This run uses the ASAP7 PDK with modified .lib files. The gates' delay, capacitance and power values were changed, so the results differ from those of the original ASAP7. The other PDK files (.lef, .gds, wire RC) are unchanged.

`src/rtl/status_reg_stack_if.sv`:
```
// rtl/status_reg_stack_if.sv - control/flag bundle between sequencer and status register stack
interface status_reg_stack_if #(
  parameter int WIDTH = 8,
  parameter int DEPTH = 4
);
  localparam int CW = $clog2(DEPTH + 1);

  logic             upd_en;
  logic [WIDTH-1:0] upd_mask;
  logic [WIDTH-1:0] upd_val;
  logic [WIDTH-1:0] set_mask;
  logic [WIDTH-1:0] clr_mask;
  logic             ld_en;
  logic [WIDTH-1:0] ld_val;
  logic             save;
  logic             restore;
  logic             brk;
  logic             err_clr;
  logic [WIDTH-1:0] p_q;
  logic [WIDTH-1:0] p_img;
  logic             dec_mode;
  logic [CW-1:0]    depth_cnt;
  logic             full;
  logic             empty;
  logic             ovf;
  logic             unf;

  modport master (
    output upd_en, upd_mask, upd_val, set_mask, clr_mask, ld_en, ld_val,
           save, restore, brk, err_clr,
    input  p_q, p_img, dec_mode, depth_cnt, full, empty, ovf, unf
  );

  modport slave (
    input  upd_en, upd_mask, upd_val, set_mask, clr_mask, ld_en, ld_val,
           save, restore, brk, err_clr,
    output p_q, p_img, dec_mode, depth_cnt, full, empty, ovf, unf
  );
endinterface

```
`src/rtl/status_reg_stack.sv`:
```
// rtl/status_reg_stack.sv - NV1BDIZC status register with LIFO shadow stack for nested save/restore
module status_reg_stack #(
  parameter int               WIDTH     = 8,
  parameter int               DEPTH     = 4,
  parameter logic [WIDTH-1:0] RESET_VAL = 8'h24,
  parameter int               B_BIT     = 4,
  parameter int               ONE_BIT   = 5
) (
  input logic               clk,
  input logic               C_clr,
  status_reg_stack_if.slave bus
);
  localparam int CW = $clog2(DEPTH + 1);
  localparam int AW = (DEPTH > 1) ? $clog2(DEPTH) : 1;

  // B is never stored and bit 5 always reads as one
  function automatic logic [WIDTH-1:0] fix_bits(input logic [WIDTH-1:0] v);
    logic [WIDTH-1:0] r;
    r          = v;
    r[B_BIT]   = 1'b0;
    r[ONE_BIT] = 1'b1;
    return r;
  endfunction

  logic [WIDTH-1:0] p_r;
  logic [CW-1:0]    cnt_r;
  logic             ovf_r;
  logic             unf_r;
  logic [WIDTH-1:0] stk [2**AW];

  logic             is_full;
  logic             is_empty;
  logic [CW-1:0]    top_cnt;
  logic [AW-1:0]    top_idx;
  logic [AW-1:0]    push_idx;
  logic [WIDTH-1:0] eff_mask;
  logic [WIDTH-1:0] base;
  logic [WIDTH-1:0] nxt;
  logic [WIDTH-1:0] img;
  logic             do_pop;
  logic             do_push;
  logic             ovf_set;
  logic             unf_set;

  always_comb begin
    is_full  = (cnt_r == CW'(DEPTH));
    is_empty = (cnt_r == '0);
    top_cnt  = cnt_r - CW'(1);
    top_idx  = top_cnt[AW-1:0];
    push_idx = cnt_r[AW-1:0];
    eff_mask = bus.upd_en ? bus.upd_mask : '0;
    base     = bus.ld_en ? bus.ld_val : ((p_r & ~eff_mask) | (bus.upd_val & eff_mask));
    nxt      = fix_bits((base & ~bus.clr_mask) | bus.set_mask);
    // save+restore on an empty stack degrades to a plain save
    do_pop   = bus.restore && !is_empty;
    do_push  = bus.save && !do_pop && !is_full;
    ovf_set  = bus.save && !do_pop && is_full;
    unf_set  = bus.restore && is_empty && !bus.save;
  end

  always_ff @(posedge clk or posedge C_clr) begin
    if (C_clr) begin
      p_r   <= fix_bits(RESET_VAL);
      cnt_r <= '0;
      ovf_r <= 1'b0;
      unf_r <= 1'b0;
    end else begin
      if (do_pop) begin
        p_r <= fix_bits(stk[top_idx]);
        if (!bus.save) cnt_r <= top_cnt;
      end else begin
        p_r <= nxt;
        if (do_push) cnt_r <= cnt_r + CW'(1);
      end
      ovf_r <= ovf_set | (ovf_r & ~bus.err_clr);
      unf_r <= unf_set | (unf_r & ~bus.err_clr);
    end
  end

  // Contents are don't-care after reset, so the array carries no reset
  always_ff @(posedge clk) begin
    if (do_pop && bus.save) stk[top_idx] <= p_r;
    else if (do_push) stk[push_idx] <= p_r;
  end

  always_comb begin
    img          = p_r;
    img[B_BIT]   = bus.brk;
    img[ONE_BIT] = 1'b1;
  end

  assign bus.p_q       = p_r;
  assign bus.p_img     = img;
  assign bus.dec_mode  = p_r[3];
  assign bus.depth_cnt = cnt_r;
  assign bus.full      = is_full;
  assign bus.empty     = is_empty;
  assign bus.ovf       = ovf_r;
  assign bus.unf       = unf_r;
endmodule

```
`src/flat_wrapper.sv`:
```
// flat-port wrapper written by rule: the top's interface ports become plain ports
module status_reg_stack_flat 
#(
  parameter int               WIDTH     = 8,
  parameter int               DEPTH     = 4,
  parameter logic [WIDTH-1:0] RESET_VAL = 8'h24,
  parameter int               B_BIT     = 4,
  parameter int               ONE_BIT   = 5
)
  (clk, C_clr, bus_upd_en, bus_upd_mask, bus_upd_val, bus_set_mask, bus_clr_mask, bus_ld_en, bus_ld_val, bus_save, bus_restore, bus_brk, bus_err_clr, bus_p_q, bus_p_img, bus_dec_mode, bus_depth_cnt, bus_full, bus_empty, bus_ovf, bus_unf);
  status_reg_stack_if #(.WIDTH(WIDTH), .DEPTH(DEPTH)) bus_i ();
  input logic clk;
  input logic C_clr;
  input wire logic [$bits(bus_i.upd_en)-1:0] bus_upd_en;
  input wire logic [$bits(bus_i.upd_mask)-1:0] bus_upd_mask;
  input wire logic [$bits(bus_i.upd_val)-1:0] bus_upd_val;
  input wire logic [$bits(bus_i.set_mask)-1:0] bus_set_mask;
  input wire logic [$bits(bus_i.clr_mask)-1:0] bus_clr_mask;
  input wire logic [$bits(bus_i.ld_en)-1:0] bus_ld_en;
  input wire logic [$bits(bus_i.ld_val)-1:0] bus_ld_val;
  input wire logic [$bits(bus_i.save)-1:0] bus_save;
  input wire logic [$bits(bus_i.restore)-1:0] bus_restore;
  input wire logic [$bits(bus_i.brk)-1:0] bus_brk;
  input wire logic [$bits(bus_i.err_clr)-1:0] bus_err_clr;
  output wire logic [$bits(bus_i.p_q)-1:0] bus_p_q;
  output wire logic [$bits(bus_i.p_img)-1:0] bus_p_img;
  output wire logic [$bits(bus_i.dec_mode)-1:0] bus_dec_mode;
  output wire logic [$bits(bus_i.depth_cnt)-1:0] bus_depth_cnt;
  output wire logic [$bits(bus_i.full)-1:0] bus_full;
  output wire logic [$bits(bus_i.empty)-1:0] bus_empty;
  output wire logic [$bits(bus_i.ovf)-1:0] bus_ovf;
  output wire logic [$bits(bus_i.unf)-1:0] bus_unf;
  assign bus_i.upd_en = bus_upd_en;
  assign bus_i.upd_mask = bus_upd_mask;
  assign bus_i.upd_val = bus_upd_val;
  assign bus_i.set_mask = bus_set_mask;
  assign bus_i.clr_mask = bus_clr_mask;
  assign bus_i.ld_en = bus_ld_en;
  assign bus_i.ld_val = bus_ld_val;
  assign bus_i.save = bus_save;
  assign bus_i.restore = bus_restore;
  assign bus_i.brk = bus_brk;
  assign bus_i.err_clr = bus_err_clr;
  assign bus_p_q = bus_i.p_q;
  assign bus_p_img = bus_i.p_img;
  assign bus_dec_mode = bus_i.dec_mode;
  assign bus_depth_cnt = bus_i.depth_cnt;
  assign bus_full = bus_i.full;
  assign bus_empty = bus_i.empty;
  assign bus_ovf = bus_i.ovf;
  assign bus_unf = bus_i.unf;
  status_reg_stack #(.WIDTH(WIDTH), .DEPTH(DEPTH), .RESET_VAL(RESET_VAL), .B_BIT(B_BIT), .ONE_BIT(ONE_BIT)) u_core (.clk(clk), .C_clr(C_clr), .bus(bus_i));
endmodule
```
`config.mk`:
```
export PLATFORM = asap7
export DESIGN_NAME = status_reg_stack_flat
export DESIGN_NICKNAME = d
export VERILOG_FILES = /design/src/rtl/status_reg_stack_if.sv /design/src/rtl/status_reg_stack.sv /design/src/flat_wrapper.sv
export SDC_FILE = /design/constraint.sdc
export NUM_CORES = 1
export LEC_CHECK = 0
export BC_NLDM_LIB_FILES = /design/modified/asap7sc7p5t_AO_RVT_FF_nldm_211120.lib /design/modified/asap7sc7p5t_INVBUF_RVT_FF_nldm_220122.lib /design/modified/asap7sc7p5t_OA_RVT_FF_nldm_211120.lib /design/modified/asap7sc7p5t_SIMPLE_RVT_FF_nldm_211120.lib /design/modified/asap7sc7p5t_SEQ_RVT_FF_nldm_220123.lib
export BUFFER_PORTS_ARGS = -buffer_cell BUFx2_ASAP7_75t_R
export CAP_MARGIN = 20
export CORE_AREA = 1.2 1.2 10.1 10.3
export CORNER = BC
export CTS_CLUSTER_DIAMETER = 8
export DETAILED_ROUTE_END_ITERATION = 7
export DIE_AREA = 0 0 11.3 11.5
export GPL_ROUTABILITY_DRIVEN = 0
export SLEW_MARGIN = 20
export SYNTH_ARGS = -nofsm -noshare
export SYNTH_HDL_FRONTEND = slang
export SYNTH_SLANG_ARGS = --single-unit
```
`constraint.sdc`:
```
# times in ps, capacitances in fF
create_clock -name clk -period 140 [get_ports clk]
set_input_delay 21 -clock clk [delete_from_list [all_inputs] [get_ports clk]]
set_output_delay 21 -clock clk [all_outputs]
set_load 2 [all_outputs]
```
`asap7_excerpts/config.mk`:
```
# Some lines of asap7/config.mk
# The design's config.mk overrides what is set with ?=.
export DONT_USE_CELLS          = *x1p*_ASAP7* *xp*_ASAP7*
export DONT_USE_CELLS          += SDF* ICG*
export IO_PLACER_H             ?= M4
export IO_PLACER_V             ?= M5
export MIN_ROUTING_LAYER       ?= M2
export MIN_CLK_ROUTING_LAYER   ?= M4
export MAX_ROUTING_LAYER       ?= M7
```
`asap7_excerpts/tech.lef`:
```
# Some lines of asap7/lef/asap7_tech_1x_201209.lef
LAYER M2
  TYPE ROUTING ;
  DIRECTION HORIZONTAL ;
  WIDTH 0.018 ;
  PITCH 0.045 0.036 ;
END M2
LAYER M3
  TYPE ROUTING ;
  DIRECTION VERTICAL ;
  PITCH 0.036 ;
  WIDTH 0.018 ;
END M3
LAYER M4
  TYPE ROUTING ;
  DIRECTION HORIZONTAL ;
  PITCH 0.048 ;
  WIDTH 0.024 ;
END M4
LAYER M5
  TYPE ROUTING ;
  DIRECTION VERTICAL ;
  PITCH 0.048 ;
  WIDTH 0.024 ;
END M5
LAYER M6
  TYPE ROUTING ;
  DIRECTION HORIZONTAL ;
  PITCH 0.064 ;
  WIDTH 0.032 ;
END M6
LAYER M7
  TYPE ROUTING ;
  DIRECTION VERTICAL ;
  PITCH 0.064 ;
  WIDTH 0.032 ;
  TYPE ROUTING ;
  DIRECTION VERTICAL ;
END M7
# Some lines of asap7/lef/asap7sc7p5t_28_R_1x_220121a.lef
SITE asap7sc7p5t
  CLASS CORE ;
  SIZE 0.054 BY 0.270 ;
END asap7sc7p5t
```
`asap7_excerpts/setRC.tcl`:
```
# Some lines of asap7/setRC.tcl
# Resistance in kohm and capacitance in fF, per um of wire. Final timing uses extracted values instead.
set_layer_rc -layer M2 -resistance 4.62311E-02 -capacitance 1.84542E-01
set_layer_rc -layer M3 -resistance 3.63251E-02 -capacitance 1.53955E-01
set_layer_rc -layer M4 -resistance 2.03083E-02 -capacitance 1.89434E-01
set_layer_rc -layer M5 -resistance 1.93005E-02 -capacitance 1.71593E-01
set_layer_rc -layer M6 -resistance 1.18619E-02 -capacitance 1.76146E-01
set_layer_rc -layer M7 -resistance 1.25311E-02 -capacitance 1.47030E-01
set_wire_rc -signal -resistance 3.23151E-02 -capacitance 1.73323E-01
set_wire_rc -clock -resistance 5.13971E-02 -capacitance 1.44549E-01
```
`asap7_excerpts/modified/cells.lib`:
```
/* Modified .lib (not the original ASAP7 values) */
/* An excerpt, not the whole library; the values are the modified ones that the flow read. It holds,
   for a selection of cell families, the type with the most instances after synthesis of the first
   run. It also covers part of the worst setup path after layout of the first run. Some of that
   path's arcs have their delay table, with only the index points near the path's slews and loads.
   Further tables are examples, with their first few index points only. Units and nominal
   conditions, the same in each file, are given once. Everything else is left out. */
/* /design/modified/asap7sc7p5t_AO_RVT_FF_nldm_211120.lib (modified) */
library (asap7sc7p5t_AO_RVT_FF_nldm_211120) {
  delay_model : table_lookup;
  capacitive_load_unit (1,ff);
  leakage_power_unit : "1pW";
  time_unit : "1ps";
  voltage_unit : "1V";
  nom_voltage : 0.77;
  lu_table_template (delay_template_7x7_x1) {
    variable_1 : input_net_transition;
    variable_2 : total_output_net_capacitance;
  }
  cell (AOI21x1_ASAP7_75t_R) {
    area : 0.11664;
    leakage_power () {
      value : 107.454;
    }
    pin (Y) {
      direction : output;
      function : "(!A1 * !B) + (!A2 * !B)";
      max_capacitance : 23.04;
      timing () {
        related_pin : "A1";
        timing_sense : negative_unate;
        timing_type : combinational;
        cell_rise (delay_template_7x7_x1) {
          index_1 ("5, 10");
          index_2 ("0.36, 0.72, 1.44");
          values ( \
            "5.96814, 7.00437, 8.97875", \
            "6.90835, 8.06032, 10.0689" \
          );
        }
      }
    }
    pin (A1) {
      direction : input;
      capacitance : 0.880251;
      rise_capacitance : 0.868529;
      fall_capacitance : 0.880251;
    }
    pin (A2) {
      direction : input;
      capacitance : 0.773737;
      rise_capacitance : 0.773076;
      fall_capacitance : 0.773737;
    }
    pin (B) {
      direction : input;
      capacitance : 0.88155;
      rise_capacitance : 0.88155;
      fall_capacitance : 0.879782;
    }
  }
}
/* /design/modified/asap7sc7p5t_INVBUF_RVT_FF_nldm_220122.lib (modified) */
library (asap7sc7p5t_INVBUF_RVT_FF_nldm_211120) {
  lu_table_template (delay_template_7x7_x1) {
    variable_1 : input_net_transition;
    variable_2 : total_output_net_capacitance;
  }
  cell (BUFx2_ASAP7_75t_R) {
    area : 0.0729;
    leakage_power () {
      value : 125.249;
    }
    pin (Y) {
      direction : output;
      function : "A";
      max_capacitance : 92.16;
      timing () {
        related_pin : "A";
        timing_sense : positive_unate;
        timing_type : combinational;
        cell_rise (delay_template_7x7_x1) {
          index_1 ("10, 20");
          index_2 ("1.44, 2.88");
          values ( \
            "10.7812, 12.5114", \
            "12.8308, 14.5502" \
          );
        }
      }
    }
    pin (A) {
      direction : input;
      capacitance : 0.600124;
      rise_capacitance : 0.600124;
      fall_capacitance : 0.599774;
    }
  }
  cell (BUFx3_ASAP7_75t_R) {
    area : 0.08748;
    pin (Y) {
      direction : output;
      function : "A";
      max_capacitance : 92.16;
      timing () {
        related_pin : "A";
        timing_sense : positive_unate;
        timing_type : combinational;
        cell_rise (delay_template_7x7_x1) {
          index_1 ("10, 20, 40");
          index_2 ("1.44, 2.88, 5.76");
          values ( \
            "9.84585, 11.0832, 13.2483", \
            "11.8691, 13.1212, 15.2958", \
            "14.5477, 15.8464, 18.0454" \
          );
        }
      }
    }
    pin (A) {
      direction : input;
      capacitance : 0.721254;
      rise_capacitance : 0.721101;
      fall_capacitance : 0.721254;
    }
  }
  cell (INVx1_ASAP7_75t_R) {
    area : 0.04374;
    leakage_power () {
      value : 29.0284;
    }
    pin (Y) {
      direction : output;
      function : "!A";
      max_capacitance : 46.08;
      timing () {
        related_pin : "A";
        timing_sense : negative_unate;
        timing_type : combinational;
        cell_rise (delay_template_7x7_x1) {
          index_1 ("5, 10, 20");
          index_2 ("0.72, 1.44, 2.88");
          values ( \
            "4.37585, 6.03971, 9.29781", \
            "5.62111, 7.45655, 10.7", \
            "7.38339, 9.82141, 13.6632" \
          );
        }
      }
    }
    pin (A) {
      direction : input;
      capacitance : 0.485438;
      rise_capacitance : 0.485411;
      fall_capacitance : 0.485438;
    }
  }
}
/* /design/modified/asap7sc7p5t_OA_RVT_FF_nldm_211120.lib (modified) */
library (asap7sc7p5t_OA_RVT_FF_nldm_211120) {
  lu_table_template (delay_template_7x7_x1) {
    variable_1 : input_net_transition;
    variable_2 : total_output_net_capacitance;
  }
  power_lut_template (power_template_7x7_x1) {
    variable_1 : input_transition_time;
    variable_2 : total_output_net_capacitance;
  }
  cell (OA21x2_ASAP7_75t_R) {
    area : 0.10206;
    leakage_power () {
      value : 172.854;
    }
    pin (Y) {
      direction : output;
      function : "(A1 * B) + (A2 * B)";
      max_capacitance : 92.16;
      timing () {
        related_pin : "A1";
        timing_sense : positive_unate;
        timing_type : combinational;
        cell_rise (delay_template_7x7_x1) {
          index_1 ("5, 10, 20");
          index_2 ("1.44, 2.88");
          values ( \
            "16.4113, 19.0666", \
            "17.9448, 20.6007", \
            "20.8849, 23.5135" \
          );
        }
      }
      internal_power () {
        related_pin : "B";
        when : "(!A1 * A2)";
        rise_power (power_template_7x7_x1) {
          index_1 ("5, 10, 20");
          index_2 ("1.44, 2.88");
          values ( \
            "0.216678, 0.226705", \
            "0.21079, 0.220152", \
            "0.206044, 0.212743" \
          );
        }
      }
    }
    pin (A1) {
      direction : input;
      capacitance : 0.43285;
      rise_capacitance : 0.427084;
      fall_capacitance : 0.43285;
    }
    pin (A2) {
      direction : input;
      capacitance : 0.453943;
      rise_capacitance : 0.453943;
      fall_capacitance : 0.453895;
    }
    pin (B) {
      direction : input;
      capacitance : 0.445425;
      rise_capacitance : 0.445425;
      fall_capacitance : 0.440476;
    }
  }
}
/* /design/modified/asap7sc7p5t_SIMPLE_RVT_FF_nldm_211120.lib (modified) */
library (asap7sc7p5t_SIMPLE_RVT_FF_nldm_250407) {
  lu_table_template (delay_template_7x7) {
    variable_1 : input_net_transition;
    variable_2 : total_output_net_capacitance;
  }
  power_lut_template (power_template_7x7) {
    variable_1 : input_transition_time;
    variable_2 : total_output_net_capacitance;
  }
  cell (AND3x1_ASAP7_75t_R) {
    area : 0.08748;
    cell_leakage_power : 110.265;
    leakage_power () {
      value : 110.265;
    }
    pin (Y) {
      direction : output;
      function : "(A * B * C)";
      max_capacitance : 46.08;
      timing () {
        related_pin : "B";
        timing_sense : positive_unate;
        timing_type : combinational;
        cell_rise (delay_template_7x7) {
          index_1 ("5, 10, 20");
          index_2 ("1.44, 2.88");
          values ( \
            "14.5328, 17.8694", \
            "15.2367, 18.5767", \
            "16.643, 19.9898" \
          );
        }
      }
    }
    pin (A) {
      direction : input;
      capacitance : 0.627189;
      rise_capacitance : 0.626325;
      fall_capacitance : 0.627189;
    }
    pin (B) {
      direction : input;
      capacitance : 0.587949;
      rise_capacitance : 0.587949;
      fall_capacitance : 0.577225;
    }
    pin (C) {
      direction : input;
      capacitance : 0.6196;
      rise_capacitance : 0.6196;
      fall_capacitance : 0.608139;
    }
  }
  cell (NAND2x1_ASAP7_75t_R) {
    area : 0.08748;
    cell_leakage_power : 83.246;
    leakage_power () {
      value : 83.246;
    }
    pin (Y) {
      direction : output;
      function : "(!A) + (!B)";
      max_capacitance : 46.08;
      timing () {
        related_pin : "A";
        timing_sense : negative_unate;
        timing_type : combinational;
        cell_rise (delay_template_7x7) {
          index_1 ("5, 10, 20");
          index_2 ("0.72, 1.44");
          values ( \
            "5.19581, 6.53732", \
            "6.29397, 7.64349", \
            "8.23718, 9.8429" \
          );
        }
      }
    }
    pin (A) {
      direction : input;
      capacitance : 1.01424;
      rise_capacitance : 1.01424;
      fall_capacitance : 0.982591;
    }
    pin (B) {
      direction : input;
      capacitance : 1.01572;
      rise_capacitance : 1.0142;
      fall_capacitance : 1.01572;
    }
  }
  cell (NOR2x1_ASAP7_75t_R) {
    area : 0.08748;
    cell_leakage_power : 76.6077;
    leakage_power () {
      value : 76.6077;
    }
    pin (Y) {
      direction : output;
      function : "(!A * !B)";
      max_capacitance : 46.08;
      timing () {
        related_pin : "A";
        timing_sense : negative_unate;
        timing_type : combinational;
        cell_rise (delay_template_7x7) {
          index_1 ("5, 10");
          index_2 ("0.72, 1.44, 2.88");
          values ( \
            "4.1873, 5.35312, 7.6333", \
            "4.93943, 6.14246, 8.43404" \
          );
        }
      }
      internal_power () {
        related_pin : "B";
        rise_power (power_template_7x7) {
          index_1 ("5, 10, 20");
          index_2 ("0.72, 1.44, 2.88");
          values ( \
            "0.821716, 0.840705, 0.855979", \
            "0.800602, 0.816351, 0.837104", \
            "0.796871, 0.804862, 0.818098" \
          );
        }
      }
    }
    pin (A) {
      direction : input;
      capacitance : 1.08944;
      rise_capacitance : 1.05275;
      fall_capacitance : 1.08944;
    }
    pin (B) {
      direction : input;
      capacitance : 1.10419;
      rise_capacitance : 1.10419;
      fall_capacitance : 1.10223;
    }
  }
  cell (OR3x1_ASAP7_75t_R) {
    area : 0.08748;
    cell_leakage_power : 60.4296;
    leakage_power () {
      value : 60.4296;
    }
    pin (Y) {
      direction : output;
      function : "(A) + (B) + (C)";
      max_capacitance : 46.08;
      timing () {
        related_pin : "A";
        timing_sense : positive_unate;
        timing_type : combinational;
        cell_rise (delay_template_7x7) {
          index_1 ("5, 10, 20");
          index_2 ("0.72, 1.44, 2.88");
          values ( \
            "7.18958, 8.68759, 11.4954", \
            "8.20238, 9.70229, 12.5155", \
            "9.58579, 11.1073, 13.959" \
          );
        }
      }
    }
    pin (A) {
      direction : input;
      capacitance : 0.47066;
      rise_capacitance : 0.47066;
      fall_capacitance : 0.469776;
    }
    pin (B) {
      direction : input;
      capacitance : 0.441495;
      rise_capacitance : 0.433051;
      fall_capacitance : 0.441495;
    }
    pin (C) {
      direction : input;
      capacitance : 0.465313;
      rise_capacitance : 0.455877;
      fall_capacitance : 0.465313;
    }
  }
  cell (TIEHIx1_ASAP7_75t_R) {
    area : 0.04374;
    cell_leakage_power : 1.27997;
    leakage_power () {
      value : 1.27997;
    }
    pin (H) {
      direction : output;
      function : "1";
    }
  }
  cell (XOR2x2_ASAP7_75t_R) {
    area : 0.16038;
    cell_leakage_power : 235.003;
    leakage_power () {
      value : 235.003;
    }
    pin (Y) {
      direction : output;
      function : "(A * !B) + (!A * B)";
      max_capacitance : 92.16;
      timing () {
        related_pin : "A";
        timing_sense : non_unate;
        timing_type : combinational;
        cell_rise (delay_template_7x7) {
          index_1 ("5, 10");
          index_2 ("1.44, 2.88, 5.76");
          values ( \
            "14.552, 16.1806, 18.953", \
            "15.4763, 17.1075, 19.8794" \
          );
        }
      }
    }
    pin (A) {
      direction : input;
      capacitance : 0.736911;
      rise_capacitance : 0.679852;
      fall_capacitance : 0.736911;
    }
    pin (B) {
      direction : input;
      capacitance : 0.800488;
      rise_capacitance : 0.800488;
      fall_capacitance : 0.795648;
    }
  }
}
/* /design/modified/asap7sc7p5t_SEQ_RVT_FF_nldm_220123.lib (modified) */
library (asap7sc7p5t_SEQ_RVT_FF_nldm_220123) {
  lu_table_template (delay_template_7x7) {
    variable_1 : input_net_transition;
    variable_2 : total_output_net_capacitance;
  }
  power_lut_template (passive_power_template_7x1) {
    variable_1 : input_transition_time;
  }
  cell (DFFASRHQNx1_ASAP7_75t_R) {
    area : 0.37908;
    pin (QN) {
      direction : output;
      function : "IQN";
      max_capacitance : 46.08;
      timing () {
        related_pin : "CLK";
        timing_sense : non_unate;
        timing_type : rising_edge;
        cell_rise (delay_template_7x7) {
          index_1 ("10, 20");
          index_2 ("2.88, 5.76");
          values ( \
            "35.8751, 43.132", \
            "37.9058, 45.1651" \
          );
        }
      }
    }
    pin (CLK) {
      direction : input;
      capacitance : 0.452837;
      rise_capacitance : 0.452837;
      fall_capacitance : 0.452662;
    }
    pin (D) {
      direction : input;
      capacitance : 0.561086;
      rise_capacitance : 0.561086;
      fall_capacitance : 0.55846;
    }
    pin (RESETN) {
      direction : input;
      capacitance : 0.722618;
      rise_capacitance : 0.722618;
      fall_capacitance : 0.720273;
    }
    pin (SETN) {
      direction : input;
      capacitance : 1.04801;
      rise_capacitance : 1.0459;
      fall_capacitance : 1.04801;
    }
    ff (IQN,IQNN) {
      clear : "!SETN";
      clocked_on : "CLK";
      next_state : "!D";
      preset : "!RESETN";
    }
  }
  cell (DFFHQNx1_ASAP7_75t_R) {
    area : 0.2916;
    leakage_power () {
      value : 215.498;
    }
    pin (QN) {
      direction : output;
      function : "IQN";
      max_capacitance : 46.08;
    }
    pin (CLK) {
      direction : input;
      capacitance : 0.469809;
      rise_capacitance : 0.465704;
      fall_capacitance : 0.469809;
      internal_power () {
        when : "(!D * !QN)";
        fall_power (passive_power_template_7x1) {
          index_1 ("5, 10, 20");
          values ( \
            "0.642345, 0.63716, 0.632546" \
          );
        }
      }
    }
    pin (D) {
      direction : input;
      capacitance : 0.559215;
      rise_capacitance : 0.559215;
      fall_capacitance : 0.55733;
    }
    ff (IQN,IQNN) {
      clocked_on : "CLK";
      next_state : "!D";
    }
  }
}
```
The following results are with the modified .lib, not the original.
# == Use of the excerpt's cells after synthesis of the first run ==
# synth_cells_by_type
lib_cell,n,area_um2
INVx1,31,1.356
DFFHQNx1,24,6.998
NOR2x1,22,1.925
NAND2x1,21,1.837
OA21x2,19,1.939
BUFx2,19,1.385
AOI21x1,13,1.516
DFFASRHQNx1,11,4.170
OR3x1,8,0.700
BUFx3,6,0.525
AND3x1,5,0.437
XOR2x2,2,0.321
TIEHIx1,1,0.044
types not in the excerpt (16),63,7.523
all cells,245,30.676

# == Cell delays on the worst setup path of the routed design of the first run ==
# With extracted wires. A load is pins plus wire; the timer also models wire resistance, so a delay can differ from the table's value at that load.
# layout_path_start
path_kind,register -> output
launch_clock_arrival_ps,27.2
# layout_arcs
lib_cell,pins,edge_in_out,wire_delay_in_ps,in_slew_ps,fanout,output_load_fF,arc_delay_ps
DFFASRHQNx1,CLK -> QN,rise -> rise,0.0,16.5,5,4.37,40.7
BUFx3,A -> Y,rise -> rise,0.4,28.2,8,4.46,15.1
AND3x1,B -> Y,rise -> rise,0.3,10.1,3,2.53,17.7
BUFx2,A -> Y,rise -> rise,0.3,15.0,1,2.25,12.7
# layout_capture
arrival_time_ps,114.5
required_ps,119.0
slack_ps,4.5

The following results are with the modified .lib, not the original.
==> flow_metrics.env, run 1 <==
export IMPL_overflow=0
export IMPL_cts_buffers=5
export IMPL_cts_hold_buf=0
export IMPL_nNetsFinal=348
export IMPL_ir_worst_vdd_mv=10.3
export IMPL_dr_pass1_iters=4
export IMPL_drt_iter0_drc=57
export IMPL_layout_drive_gt1_share_pct=38.9
export IMPL_rsz0062_at_grt="no"
export IMPL_placementRows=33
export IMPL_synth_area_leaders="DFFHQNx1, DFFASRHQNx1, OA211x2"
export IMPL_synth_cell_types=29
export IMPL_final_core_util_pct=46.0
export IMPL_clockBufferDepth=2
export IMPL_arrival_ps=115
export IMPL_antenna_cells=0
export IMPL_ys_ff_latch=35
export IMPL_start_util_pct=38.9
export IMPL_yosysTopAreaCell="DFFHQNx1"
export IMPL_vias=2288
export IMPL_vias_per_cell=6.23
export IMPL_setup_tns_final_ps=0
export IMPL_seqCellArea_um2=11.2
export IMPL_drc=0
export IMPL_ys_seq_area_share_pct=36.4
export IMPL_timing_fmax_mhz=7380
export IMPL_port_buffers=56
export IMPL_worstSetupPathType="flop to output pin"
export IMPL_max_stage_delay_ps=41
export IMPL_grt_pass1_vias=2126
export IMPL_antenna_left=0
export IMPL_area_growth_pct=18.2
export IMPL_leakagePower_nw=26.3
export IMPL_synth_top_cell_area_share_pct=22.8
export IMPL_h_tree_depth=2
export IMPL_worst_pin_slew_ps=62.6
export IMPL_crit_required_ps=119
export IMPL_power_density_nw_per_um2=54300
export IMPL_yosysWarnings=1
export IMPL_cp_end_kind="output pin"
export IMPL_final_cell_mix="BUFx2, INVx1, DFFHQNx1, NOR2x1, NAND2x1"
export IMPL_layout_commonest_cell="BUFx2"
export IMPL_grt_pass1_wl_mm=1.04
export IMPL_grt_max_degree=20
export IMPL_synth_area_per_cell_um2=0.125
export IMPL_postRouteWirelength_um=640
export IMPL_routedWlPerCell_um=1.74
export IMPL_crit_chain="BUFx3, AND3x1, BUFx2"
export IMPL_maxSlewHeadroom_pct=80.4
export IMPL_start_kind="flop"
export IMPL_cp_slowest_cell="DFFASRHQNx1"
export IMPL_setup_viol=0
export IMPL_syn_area_um2=30.7
export IMPL_skew_ps=2.17
export IMPL_clock_latency_ps=28
export IMPL_hp_class="input pin to flop"
export IMPL_track_usage_pct=6.20
export IMPL_io_pins=72
export IMPL_dpl_hpwl_um=492
export IMPL_cts_tree="done"
export IMPL_syn_inst=245
export IMPL_clock_sinks=35
export IMPL_maxCapViolations=0
export IMPL_postCtsSetupBuffers=0
export IMPL_multi_input_area_um2=15.7
export IMPL_clkTransAtPathRegs_ps=17
export IMPL_worstPathMaxFanout=8
export IMPL_core_um2=78.9
export IMPL_outcome="completed"
export IMPL_reg2reg_slack_ps=9
export IMPL_cts_resized=0
export IMPL_timing_final_hold_violations=0
export IMPL_die_y_um=11.5
export IMPL_clock_root_buffer="BUFx2"
export IMPL_period_share_pct=96.8
export IMPL_num_fill_cells=444
export IMPL_die_x_um=11.3
export IMPL_fin_crit_ps=135
export IMPL_maxSlewViolCount=0
export IMPL_die_area_um2=130
[logic make-up (layout without fill, tap and decap cells)]
family / Yosys count / count (layout) / synth area share [%]
DFF: 35 / 35 / 36.4
and+or+nand+nor: 62 / 62 / 17.8
other: 2 / 14 / 0.285
buffers and inverters: 60 / 104 / 12.0
xor gates and xnor gates: 3 / 3 / 1.57
AOI/OAI and AO/OA: 83 / 83 / 31.9
[report_power, final]
group	switching [mW]	internal, mW
combinational	0.561	0.544
sequential	0.111	0.593
clock	0.119	0.0404
total	0.792	1.18
[metrics by stage]
step	setup WS, ps	area [um^2]	power, mW	std cells	hold slack (ps)
after floorplan	20.7	31.2	1.64	257	23.1
after global placement	10.5	35.7	1.83	359	28.0
after detailed placement	10.3	35.7	1.83	359	28.4
after CTS	3.83	36.3	1.98	367	1.46
after global routing	0.626	36.3	2.06	367	0.0221
final	4.50	36.3	1.97	367	1.88
[worst max-delay path, delay by kind of cell, from the launching register on]
kind | cells | cell delay (ps)
DFF | 1 | 41
and+or+nand+nor | 1 | 18
buffers and inverters | 2 | 28
[cell usage after synthesis, drive strengths merged]
cell and n:
AND2 3, AOI22 6, AOI21 13, OR5 1, OA31 1, NAND2 21, BUF 27, TIELO 1
AND4 1, DFFHQN 24, AO21 9, OA211 18, OR2 1, NOR2 22, XNOR2 1, AO32 8
AO221 1, TIEHI 1, AOI211 6, OA21 19, OAI21 2, OR3 8, XOR2 2, INV 33
DFFASRHQN 11, AND3 5
[final timing paths]
| check | startpoint | endpoint | cells past startpoint |
|---|---|---|---|
| max | u_core.bus.depth_cnt[1] | bus_empty | 3 |
| min | bus_set_mask[0] | u_core.bus.p_q[0] | 3 |
| max reg2reg | u_core.bus.depth_cnt[0] | u_core.stk[2][7] | 4 |
| min reg2reg | u_core.stk[1][0] | u_core.stk[1][0] | 1 |
| max in group asynchronous | C_clr | u_core.bus.p_q[2] | 2 |
| min in group asynchronous | C_clr | u_core.bus.depth_cnt[2] | 2 |
[area by class of cell]
cell class              instances  area share [%]
multi-input cells             148            43.4
flip-flops and latches         35            30.8
repair buffers                 63            13.3
well taps                      66            5.31
inverters                      33            4.06
tie cells                      14            1.69
clock buffers                   5            1.01
clock inverters                 3           0.442
[per-layer routing]
metal  vias to the layer above  GRT usage (%)  wire length [um]
M7                           -              0                 0
M6                           0              0                 0
M5                           0           1.67                17
M4                          19           3.33                75
M3                         135           10.9               289
M2                        1216           14.7               257
M1                         918              -                 -
[sequential cells by signal (all words and copies together) (netlist names)]
register	cells
u_core.stk	24
u_core.bus.unf	1
u_core.bus.p_q	6
u_core.bus.ovf	1
u_core.bus.depth_cnt	3
Note: power is estimated with default switching activity, not from simulation.
==> inputs of run 2 (changes only) <==
==> constraint.sdc (replaced) <==
# times in ps, capacitances in fF
create_clock -name clk -period 150 [get_ports clk]
set_input_delay 22.5 -clock clk [delete_from_list [all_inputs] [get_ports clk]]
set_output_delay 22.5 -clock clk [all_outputs]
set_load 2 [all_outputs]
The following results are with the modified .lib, not the original.
==> run 2 against run 1 <==
Non-clock buffer count shrank 1. Global-route usage hardly changed. Routed wire length shrank 1.1%. Total power fell by 7.2%. Sequential cell count stayed put. Die area unchanged. Final cell count decreased by 0.27%. Critical path depth unchanged. Sequential share of layout area is 0.11 points higher. Clock-buffer cell count unchanged. Register-to-register slack better by 5 ps. Via count shrank 2.2%. Largest cell class unchanged. Largest power group unchanged.
==> flow_metrics.env, run 2 (same netlist as run 1, synthesis figures left out) <==
export IMPL_r2r_end="u_core.bus.p_q[2]"
export IMPL_overflow=0
export IMPL_worst_path_buf_inv=2
export IMPL_cts_tree="done"
export IMPL_fin_crit_ps=144
export IMPL_grt_pass1_vias=2093
export IMPL_multi_input_area_um2=15.7
export IMPL_regMostFlops="u_core.stk"
export IMPL_setup_tns_final_ps=0
export IMPL_worstSetupPathType="flop to output pin"
export IMPL_maxSlewHeadroom_pct=81.0
export IMPL_critPathTopFamily="flip-flops"
export IMPL_nNetsFinal=347
export IMPL_clock_root_buffer="BUFx2"
export IMPL_placementRows=33
export IMPL_die_y_um=11.5
export IMPL_clock_latency_ps=28
export IMPL_track_usage_pct=6.17
export IMPL_cts_buffers=5
export IMPL_vias_per_cell=6.11
export IMPL_cp_end_kind="output pin"
export IMPL_drc=0
export IMPL_postCtsSetupBuffers=0
export IMPL_crit_required_ps=128
export IMPL_clkTransAtPathRegs_ps=18
export IMPL_arrival_ps=121
export IMPL_area_growth_pct=17.8
export IMPL_r2r_cells=4
export IMPL_worst_pin_slew_ps=60.7
export IMPL_layout_drive_gt1_share_pct=38.7
export IMPL_hp_class="input pin to flop"
export IMPL_dpl_hpwl_um=492
export IMPL_die_area_um2=130
export IMPL_startpoint="u_core.bus.depth_cnt[1]"
export IMPL_io_pins=72
export IMPL_postRouteWirelength_um=633
export IMPL_start_util_pct=38.9
export IMPL_seqCellArea_um2=11.2
export IMPL_hold_path_end="u_core.bus.p_q[0]"
export IMPL_max_stage_delay_ps=45
export IMPL_clock_sinks=35
export IMPL_timing_hold_ws_ps=3.11
export IMPL_setup_viol=0
export IMPL_h_tree_depth=2
export IMPL_antenna_left=0
export IMPL_drt_iter0_drc=73
export IMPL_antenna_cells=0
export IMPL_period_share_pct=95.9
export IMPL_routedWlPerCell_um=1.73
export IMPL_largest_reg_flops=24
export IMPL_grt_pass1_wl_mm=1.03
export IMPL_min_from="bus_set_mask[0]"
export IMPL_start_kind="flop"
export IMPL_port_buffers=56
export IMPL_crit_chain="BUFx3, AND3x1, BUFx2"
export IMPL_layout_commonest_cell="BUFx2"
export IMPL_outcome="completed"
export IMPL_num_fill_cells=457
export IMPL_dr_pass1_iters=3
export IMPL_die_x_um=11.3
export IMPL_ir_worst_vdd_mv=11.7
export IMPL_cts_resized=0
export IMPL_final_cell_mix="BUFx2, INVx1, DFFHQNx1, NOR2x1, NAND2x1"
export IMPL_leakagePower_nw=26.1
export IMPL_skew_ps=2.73
export IMPL_timing_fmax_mhz=6950
export IMPL_timing_final_hold_violations=0
export IMPL_maxSlewViolCount=0
export IMPL_cts_hold_buf=0
export IMPL_cp_slowest_cell="DFFASRHQNx1"
export IMPL_power_density_nw_per_um2=50600
export IMPL_grt_max_degree=20
export IMPL_maxCapViolations=0
export IMPL_worstPathMaxFanout=8
export IMPL_core_um2=78.9
export IMPL_reg2reg_slack_ps=14
export IMPL_rsz0062_at_grt="no"
export IMPL_clockBufferDepth=2
export IMPL_holdPathStages=3
export IMPL_vias=2238
export IMPL_regToRegStartpoint="u_core.bus.depth_cnt[1]"
==> run 2: cell types whose count changed in the layout (fill, tap and decap cells not counted) <==
cell / change
INVx3: +1
INVx2: -1
BUFx6f: -1
==> run 2: how the worst max path moves through the flow <==
stage	cells after the start	endpoint
after CTS	3	bus_empty
after detailed placement	4	u_core.bus.p_q[2]
after floorplan	4	u_core.stk[3][0]
after global placement	5	u_core.stk[1][1]
final	3	bus_empty
after global routing	3	bus_empty
==> run 2: cell type report <==
cell class,instances,share of cell area [%]
clock buffer,5,1.01
tie,14,1.69
inverter,33,4.08
sequential,35,30.9
clock inverter,3,0.484
timing repair buffer,62,12.9
multi-input combinational,148,43.6
tap,66,5.33
==> run 2: stage by stage <==
step / setup WS, ps / total power [mW] / std cells / utilization (%) / area, um^2
floorplan: 30.7 / 1.53 / 257 / - / 31.2
global placement: 18.0 / 1.69 / 358 / 45.1 / 35.6
detailed placement: 18.1 / 1.69 / 358 / 45.1 / 35.6
CTS: 5.97 / 1.84 / 366 / 45.8 / 36.1
global route: 0.110 / 1.91 / 366 / 45.8 / 36.1
finish: 6.19 / 1.83 / 366 / 45.8 / 36.1
==> run 2: worst reg2reg max path, stage delays in order (launching register included) <==
cell and delay (ps):
DFFASRHQNx1 45, BUFx3 17, AND3x1 18, NOR2x1 22, AOI22x1 22
==> run 2: routing by layer <==
layer  vias to the layer above  global-route usage [%]  wire (um)  share of wire (%)
M3                         114                    10.6        273                 43
M1                         916                       -          -                  -
M7                           -                       0          0                  0
M4                          18                    3.90         76                 12
M2                        1190                    14.5        266                 42
M6                           0                       0          0                  0
M5                           0                    1.57         17                2.7
==> run 2: power by group <==
group	total (mW)	switching [mW]	internal, mW
logic	1.01	0.510	0.499
registers	0.667	0.113	0.554
clock network	0.151	0.112	0.0389
